**config.mk**
```make
export PLATFORM = asap7
export DESIGN_NAME = aes_round_sequencer
export DESIGN_NICKNAME = d
export VERILOG_FILES = /design/src/rtl/aes_pkg.sv /design/src/rtl/aes_round_sequencer_mux3x1.sv /design/src/rtl/aes_round_sequencer.sv
export SDC_FILE = /design/constraint.sdc
export NUM_CORES = 1
export LEC_CHECK = 0
export BUFFER_PORTS_ARGS = -buffer_cell BUFx4_ASAP7_75t_R
export CAP_MARGIN = 20
export CORE_AREA = 0.8 0.8 21.7 21.9
export CORNER = TC
export DETAILED_ROUTE_END_ITERATION = 10
export DIE_AREA = 0 0 22.5 22.7
export PLACE_DENSITY = 0.62
export SETUP_SLACK_MARGIN = 5.0
export SLEW_MARGIN = 20
export SYNTH_ARGS = -nofsm -noshare
export SYNTH_HDL_FRONTEND = slang
export SYNTH_SLANG_ARGS = --single-unit
export TNS_END_PERCENT = 1
```
**constraint.sdc**
```tcl
# times in ps, capacitances in fF
create_clock -name clk -period 210 [get_ports clk]
set_clock_uncertainty 20 [all_clocks]
set_input_delay 21 -clock clk [delete_from_list [all_inputs] [get_ports clk]]
set_output_delay 21 -clock clk [all_outputs]
set_load 1 [all_outputs]
```
**src/rtl/aes_pkg.sv**
```systemverilog
// rtl/aes_pkg.sv - shared FSM encoding, mux select codes and round-count constants for the AES round sequencer
package aes_pkg;

    typedef enum logic [1:0] {
        ST_IDLE  = 2'b00,
        ST_ROUND = 2'b01,
        ST_FINAL = 2'b10,
        ST_DONE  = 2'b11
    } seq_state_t;

    localparam logic [1:0] SEL_INIT  = 2'b00;
    localparam logic [1:0] SEL_ROUND = 2'b01;
    localparam logic [1:0] SEL_FINAL = 2'b11;

    localparam int NR_128 = 10;
    localparam int NR_192 = 12;
    localparam int NR_256 = 14;

endpackage

```
**src/rtl/aes_round_sequencer_mux3x1.sv**
```systemverilog
// rtl/aes_round_sequencer_mux3x1.sv - 3:1 next-state select (init / round / final) for the AES state register
module aes_round_sequencer_mux3x1
    import aes_pkg::*;
#(
    parameter int N = 128
) (
    input  logic [1:0]   i_sel,
    input  logic [N-1:0] i_init,
    input  logic [N-1:0] i_round,
    input  logic [N-1:0] i_final,
    output logic [N-1:0] o_y
);

    // Code 2'b10 is never driven by the sequencer; it falls back to the init leg.
    always_comb begin
        o_y = i_init;
        case (i_sel)
            SEL_ROUND: o_y = i_round;
            SEL_FINAL: o_y = i_final;
            default:   o_y = i_init;
        endcase
    end

endmodule

```
**src/rtl/aes_round_sequencer.sv**
```systemverilog
// rtl/aes_round_sequencer.sv - AES iterative round sequencer and state register; AES_SEQ_BACK2BACK_EN lets DONE hand off directly to a new block
module aes_round_sequencer
    import aes_pkg::*;
#(
    parameter int N  = 128,
    parameter int NR = NR_128
) (
    input  logic         clk,
    input  logic         rst,
    input  logic         in_valid,
    output logic         in_ready,
    input  logic [N-1:0] in_data,
    input  logic [N-1:0] round_data,
    input  logic [N-1:0] final_data,
    output logic [N-1:0] state_q,
    output logic [1:0]   sel,
    output logic [3:0]   round_idx,
    output logic         busy,
    output logic         out_valid,
    input  logic         out_ready,
    output logic [N-1:0] out_data
);

    localparam logic [3:0] LP_LAST_ROUND = 4'(NR - 1);

    seq_state_t   r_state;
    seq_state_t   w_state_nxt;
    logic [N-1:0] r_state_q;
    logic [N-1:0] w_mux_out;
    logic [3:0]   r_round_idx;
    logic [3:0]   w_round_idx_nxt;
    logic [1:0]   w_sel;
    logic         w_load;
    logic         w_in_ready;

    always_comb begin
        w_state_nxt     = r_state;
        w_round_idx_nxt = r_round_idx;
        w_sel           = SEL_INIT;
        w_load          = 1'b0;
        w_in_ready      = 1'b0;
        case (r_state)
            ST_IDLE: begin
                w_in_ready = 1'b1;
                if (in_valid) begin
                    w_load          = 1'b1;
                    w_round_idx_nxt = 4'd1;
                    w_state_nxt     = ST_ROUND;
                end
            end
            ST_ROUND: begin
                w_sel           = SEL_ROUND;
                w_load          = 1'b1;
                w_round_idx_nxt = r_round_idx + 4'd1;
                if (r_round_idx == LP_LAST_ROUND) begin
                    w_state_nxt = ST_FINAL;
                end
            end
            ST_FINAL: begin
                w_sel       = SEL_FINAL;
                w_load      = 1'b1;
                w_state_nxt = ST_DONE;
            end
            ST_DONE: begin
`ifdef AES_SEQ_BACK2BACK_EN
                w_in_ready = out_ready;
`endif
                if (out_ready) begin
                    w_state_nxt     = ST_IDLE;
                    w_round_idx_nxt = 4'd0;
`ifdef AES_SEQ_BACK2BACK_EN
                    // Retire the result and capture the next block on the same edge.
                    if (in_valid) begin
                        w_load          = 1'b1;
                        w_round_idx_nxt = 4'd1;
                        w_state_nxt     = ST_ROUND;
                    end
`endif
                end
            end
            default: w_state_nxt = ST_IDLE;
        endcase
    end

    aes_round_sequencer_mux3x1 #(
        .N(N)
    ) u_mux (
        .i_sel  (w_sel),
        .i_init (in_data),
        .i_round(round_data),
        .i_final(final_data),
        .o_y    (w_mux_out)
    );

    always_ff @(posedge clk) begin
        if (rst) begin
            r_state     <= ST_IDLE;
            r_round_idx <= 4'd0;
            r_state_q   <= '0;
        end else begin
            r_state     <= w_state_nxt;
            r_round_idx <= w_round_idx_nxt;
            if (w_load) begin
                r_state_q <= w_mux_out;
            end
        end
    end

    assign state_q   = r_state_q;
    assign out_data  = r_state_q;
    assign sel       = w_sel;
    assign round_idx = r_round_idx;
    assign in_ready  = w_in_ready;
    assign busy      = (r_state == ST_ROUND) || (r_state == ST_FINAL);
    assign out_valid = (r_state == ST_DONE);

endmodule
```
==> results of run 1 <==
==> timing repair <==
action                     CTS  global route
setup endpoints to repair  399           399
setup buffers               11             0
hold endpoints to repair   134           130
hold buffers               373           391
pin swaps                    4             2
gates cloned                 2             0
gates resized for setup    451            27
==> worst min-delay path, stage by stage <==
cell and delay (ps):
BUFx2 13, BUFx4 21, OR2x2 17, AO21x1 16
OA211x2 23
==> through the flow <==
step / setup TNS (ps) / setup slack [ps] / utilization [%]
floorplan: -3128 / -24.7 / -
global placement: -7388 / -62.1 / 43.0
detailed placement: -7686 / -64.6 / 43.0
CTS: -14453 / -112 / 52.6
global route: -16883 / -119 / 59.3
finish: -12791 / -104 / 59.3
==> per-layer routing <==
| metal | global-route usage [%] | vias up | wire length, um |
|---|---|---|---|
| M7 | 0 | - | 0 |
| M6 | 0 | 2 | 0 |
| M5 | 6.99 | 2 | 447 |
| M4 | 4.97 | 478 | 708 |
| M3 | 22.3 | 1515 | 2750 |
| M2 | 26.0 | 8618 | 1960 |
| M1 | - | 6393 | - |
==> layout make-up <==
type	instances	area [um2]
fillers	1948	179
clock inverters	4	0.321
repair buffers	1496	138
clock buffers	27	5.03
flip-flops and latches	134	39.1
well taps	156	4.55
multi-input cells	667	64.8
inverters	139	8.19
==> report_power, final <==
part           internal, mW  switching (mW)
Sequential            0.839          0.0357
Clock                 0.492           0.325
Combinational         0.805           0.414
==> synthesized netlist by cell type <==
library cell	n	area share, %
AND2x2	1	0.068
AND2x4	1	0.11
AND3x1	1	0.068
AND4x1	1	0.080
AO21x1	129	8.8
AOI21x1	3	0.27
BUFx12f	1	0.20
BUFx2	182	10
BUFx3	27	1.8
BUFx4f	2	0.18
BUFx6f	16	1.8
DFFHQNx1	134	30
INVx1	137	4.7
INVx2	1	0.045
INVx4	1	0.068
NAND2x1	4	0.27
NAND2x2	1	0.11
NOR2x1	1	0.068
OA211x2	131	12
OA21x2	128	10
OA22x2	4	0.45
OAI21x1	1	0.091
OR2x2	128	8.7
OR3x1	130	8.9
OR4x1	1	0.080
OR5x1	2	0.18
==> state kept, by name (all words and copies together) (netlist names) <==
signal and count:
round_idx 4, out_data 128, r_state 2
==> worst min path at each step <==
stage,to,cells past startpoint,slack (ps),start
finish,out_data[10],5,5,round_data[10]
CTS,out_data[124],4,-20,in_data[124]
floorplan,r_state[1],1,-4,rst
detailed placement,r_state[1],3,43,rst
global route,out_data[98],5,-0.2,round_data[98]
global placement,round_idx[2],3,42,rst
==> cell families (layout without fill, tap and decap cells) <==
kind of cell           count (synthesis)  after routing  share of synthesized area [%]
AOI/OAI and AO/OA                    396            396                           31.7
buffers and inverters                367           1666                           19.2
DFF                                  134            134                           30.5
and+or+nand+nor                      271            271                           18.6
==> flow_summary.json, run 1 <==
{
  "outcome": "finished with violations",
  "violations": "setup timing",
  "period_share_pct": 150,
  "drt_iter0_markers": 237,
  "cp_max_fo": 4,
  "first_pass_iters": 4,
  "critPathLaunch": "r_state[0]",
  "syn_avg_cell_area_um2": 0.110,
  "cts_buffers": 17,
  "nets": 2843,
  "hold_violations": 0,
  "num_vias": 17000,
  "diodes": 0,
  "rsz0062_at_grt": "true",
  "final_cell_mix": "BUFx2, BUFx4, BUFx4f",
  "clk_pin_slew_worst_paths_ps": 16,
  "design_area_um2": 260,
  "critPathArrivalTime_ps": 273,
  "final_common_cell": "BUFx2",
  "place.gp.congestion": 0.617,
  "r2r_end": "out_data[51]",
  "syn_to_final_growth_pct": 103,
  "drive_above_1_share_pct": 83.6,
  "synth_cell_types": 26,
  "h-tree-depth": 4,
  "peakVddDrop_mv": 5.45,
  "holdWs_ps": 5.31,
  "ys_seq_area_share_pct": 30.5,
  "syn_area_um2": 128,
  "grt_use_total_pct": 12.2,
  "endpoint": "sel[1]",
  "hp-class": "primary input to flip-flop",
  "insertion_delay_ps": 87,
  "wl_um": 5860,
  "ys_ff_latch": 134,
  "criticalPathCategory": "flip-flop to primary output",
  "wl_per_cell_um": 2.23,
  "p_leak_nw": 273,
  "grt.overflow.total": 0,
  "fin_ws_ps": -104,
  "maxSlewHeadroom_pct": 72.7,
  "max_freq_mhz": 3180,
  "postPlaceCellArea_um2": 189,
  "stdcell_count": 2623,
  "period_needed_ps": 314,
  "synth_nets": 1556,
  "r2r_setup_slack_ps": -98,
  "drv_slew": 0,
  "io_buffers": 652,
  "drcViolationCount": 0,
  "viasPerCell": 6.48,
  "maxCapViolCount": 0,
  "antenna_left": 0,
  "core-area_um2": 439,
  "netlist_instances": 1168,
  "tightestPinTransition_ps": 87.2,
  "place_inst": 1815,
  "ff2ff_path_depth": 8,
  "root_buffer": "BUFx4",
  "cp-start-kind": "flip-flop",
  "powerDensity_nw_per_um2": 11200,
  "cts.sinks": 134,
  "initial_core_util_pct": 29.2,
  "slowest_stage": "DFFHQNx3",
  "ys_warn_count": 1,
  "rows": 78,
  "cpPeakStageDelay_ps": 81,
  "path_cells": "BUFx6f -> NAND2x2 -> BUFx6f -> BUFx12f -> INVx3 -> BUFx6f",
  "cp.depth": 6,
  "cts_tree": "done",
  "die_area_um2": 511,
  "grt_pass1_wl_um": 7740,
  "worst-endpoint-required_ps": 169,
  "grt_pass1_vias": 14400,
  "dp_hpwl_um": 3930,
  "path_delay_family": "buffers and inverters",
  "path_buf_inv": 5,
  "timing.rr.start": "r_state[0]",
  "die_y_um": 22.7,
  "ioPinCount": 653,
  "finalPower_mw": 2.91,
  "grt_max_degree": 43,
  "cp_common_cell": "BUFx6f",
  "setup_viol": 399,
  "clock_path_buffers": 2,
  "setup.worst_path.end_class": "primary output",
  "die_w_um": 22.5
}
No activity file was read; power rests on OpenSTA's default activity.
==> run 2, diff against run 1 <==
Settings changed: CTS_CLUSTER_SIZE set to 10, GPL_TIMING_DRIVEN set to 0, RECOVER_POWER set to 25.
==> run 2 against run 1 <==
The run still ends with setup timing unresolved. Worst setup slack improved by 21 ps. Critical path type unchanged. Routed wire length rose by 3.7%. Critical endpoint is now sel[0]. Non-clock buffer count rose by 41. Cell count rose by 1.5%.
==> flow_summary.json, run 2 (same netlist as run 1, synthesis figures left out) <==
{
  "clkPwrFrac_pct": 25.7,
  "clock_path_buffers": 2,
  "wl_per_cell_um": 2.28,
  "diodes": 0,
  "dp_hpwl_um": 4360,
  "cts.sinks": 134,
  "power.net_switching_uw": 776,
  "wl_um": 6080,
  "regArea_um2": 39.1,
  "viasPerCell": 6.40,
  "nets": 2884,
  "cpPeakStageDelay_ps": 60,
  "cts_buffers": 17,
  "criticalPathCategory": "flip-flop to primary output",
  "first_pass_iters": 4,
  "rsz0062_at_grt": "true",
  "insertion_delay_ps": 87,
  "die_y_um": 22.7,
  "drive_above_1_share_pct": 83.8,
  "multiInputGateArea_um2": 64.7,
  "violations": "setup timing",
  "postPlaceCellArea_um2": 200,
  "final_cell_mix": "BUFx2, BUFx4, BUFx6f",
  "fin_ws_ps": -83.5,
  "ioPinCount": 653,
  "num_vias": 17000,
  "critPathArrivalTime_ps": 253,
  "maxSlewHeadroom_pct": 79.4,
  "dp_slack_ps": -60.2,
  "tightestPinTransition_ps": 65.9,
  "hold_violations": 0,
  "setup.worst_path.end_class": "primary output",
  "slowest_stage": "DFFHQNx1",
  "core-area_um2": 439,
  "max_freq_mhz": 3410,
  "maxCapViolCount": 0,
  "place.gp.congestion": 0.623,
  "peakVddDrop_mv": 4.85,
  "hp-class": "primary input to flip-flop",
  "clk_pin_slew_worst_paths_ps": 15,
  "die_w_um": 22.5,
  "period_needed_ps": 294,
  "drcViolationCount": 0,
  "io_buffers": 652,
  "rows": 78,
  "drv_slew": 0,
  "outcome": "finished with violations",
  "p_seq_share_pct": 29.4,
  "die_area_um2": 511,
  "nFillCells": 2135,
  "syn_to_final_growth_pct": 108,
  "grt_max_degree": 17,
  "final_common_cell": "BUFx2",
  "p_leak_nw": 291,
  "drt_iter0_markers": 212,
  "p_comb_share_pct": 44.9,
  "h-tree-depth": 4,
  "grt_pass1_vias": 15200,
  "setup_viol": 397,
  "cp_common_cell": "BUFx6f",
  "grt_pass1_wl_um": 8290,
  "internal-power_mw": 2.20,
  "grt.overflow.total": 0,
  "powerDensity_nw_per_um2": 11100,
  "swShare_pct": 26.1,
  "initial_core_util_pct": 29.2,
  "cp_max_fo": 3,
  "cts_tree": "done",
  "worst-endpoint-required_ps": 169,
  "root_buffer": "BUFx4",
  "cp-start-kind": "flip-flop",
  "largest_reg_flops": 128,
  "grt_use_total_pct": 13.1,
  "antenna_left": 0,
  "path_cells": "BUFx6f -> NAND2x2 -> BUFx6f -> NAND2x2 -> BUFx3 -> BUFx6f",
  "design_area_um2": 267,
  "period_share_pct": 140
}
## run 2: worst paths after layout
kind	slack, ps	endpoint	cells after the start	startpoint
worst min-delay path	3	out_data[38]	5	in_data[38]
worst min register to register	49	round_idx[3]	2	round_idx[3]
worst max-delay path	-84	sel[0]	6	r_state[0]
worst max register to register	-78	out_data[42]	8	r_state[0]
## run 2: through the flow
stage | hold WS, ps | power [mW] | instances | util, % | setup TNS, ps
after global routing | -0.496 | 3.05 | 2663 | 60.9 | -16845
final | 3.48 | 2.97 | 2663 | 60.9 | -13381
after detailed placement | 25.1 | 1.86 | 1976 | 45.5 | -6907
after CTS | -16.0 | 2.87 | 2415 | 56.4 | -12236
after floorplan | -4.29 | 1.36 | 1168 | - | -3128
after global placement | 24.9 | 1.85 | 1976 | 45.5 | -6684
## run 2: worst max-delay path: cells and delay by family (launching register included)
family,cells,cell delay [ps]
buffers and inverters,4,81
DFF,1,60
and+or+nand+nor,2,23
## run 2: final cells by class
type	instances	area share [%]
repair buffers	1309	46.2
multi-input cells	667	24.2
flip-flops and latches	134	14.6
plain buffers	228	8.37
inverters	139	3.04
clock buffers	29	1.82
well taps	156	1.70
clock inverters	1	0.0273
## run 2: power groups by stage
stage	logic [mW]	clock network [mW]	registers, mW
after floorplan	0.482	0	0.879
after global placement	0.972	0	0.880
after detailed placement	0.975	0	0.880
after CTS	1.23	0.770	0.874
after global routing	1.38	0.796	0.876
final	1.33	0.765	0.874
## run 2: what timing repair did
item                                    CTS  global route
gates resized for setup                 692            41
endpoints found under the setup margin  399           399
hold buffers                            403           239
hold endpoints to repair                134           129
pin swaps                                 7            16
setup buffers                             6             9
## run 2: per-layer routing
layer	vias up	global-route usage [%]	wire length, um
M1	6474	-	-
M2	8581	27.5	2100
M3	1501	25.7	2870
M4	474	5.40	693
M5	2	5.89	414
M6	2	0	0
M7	-	0	1
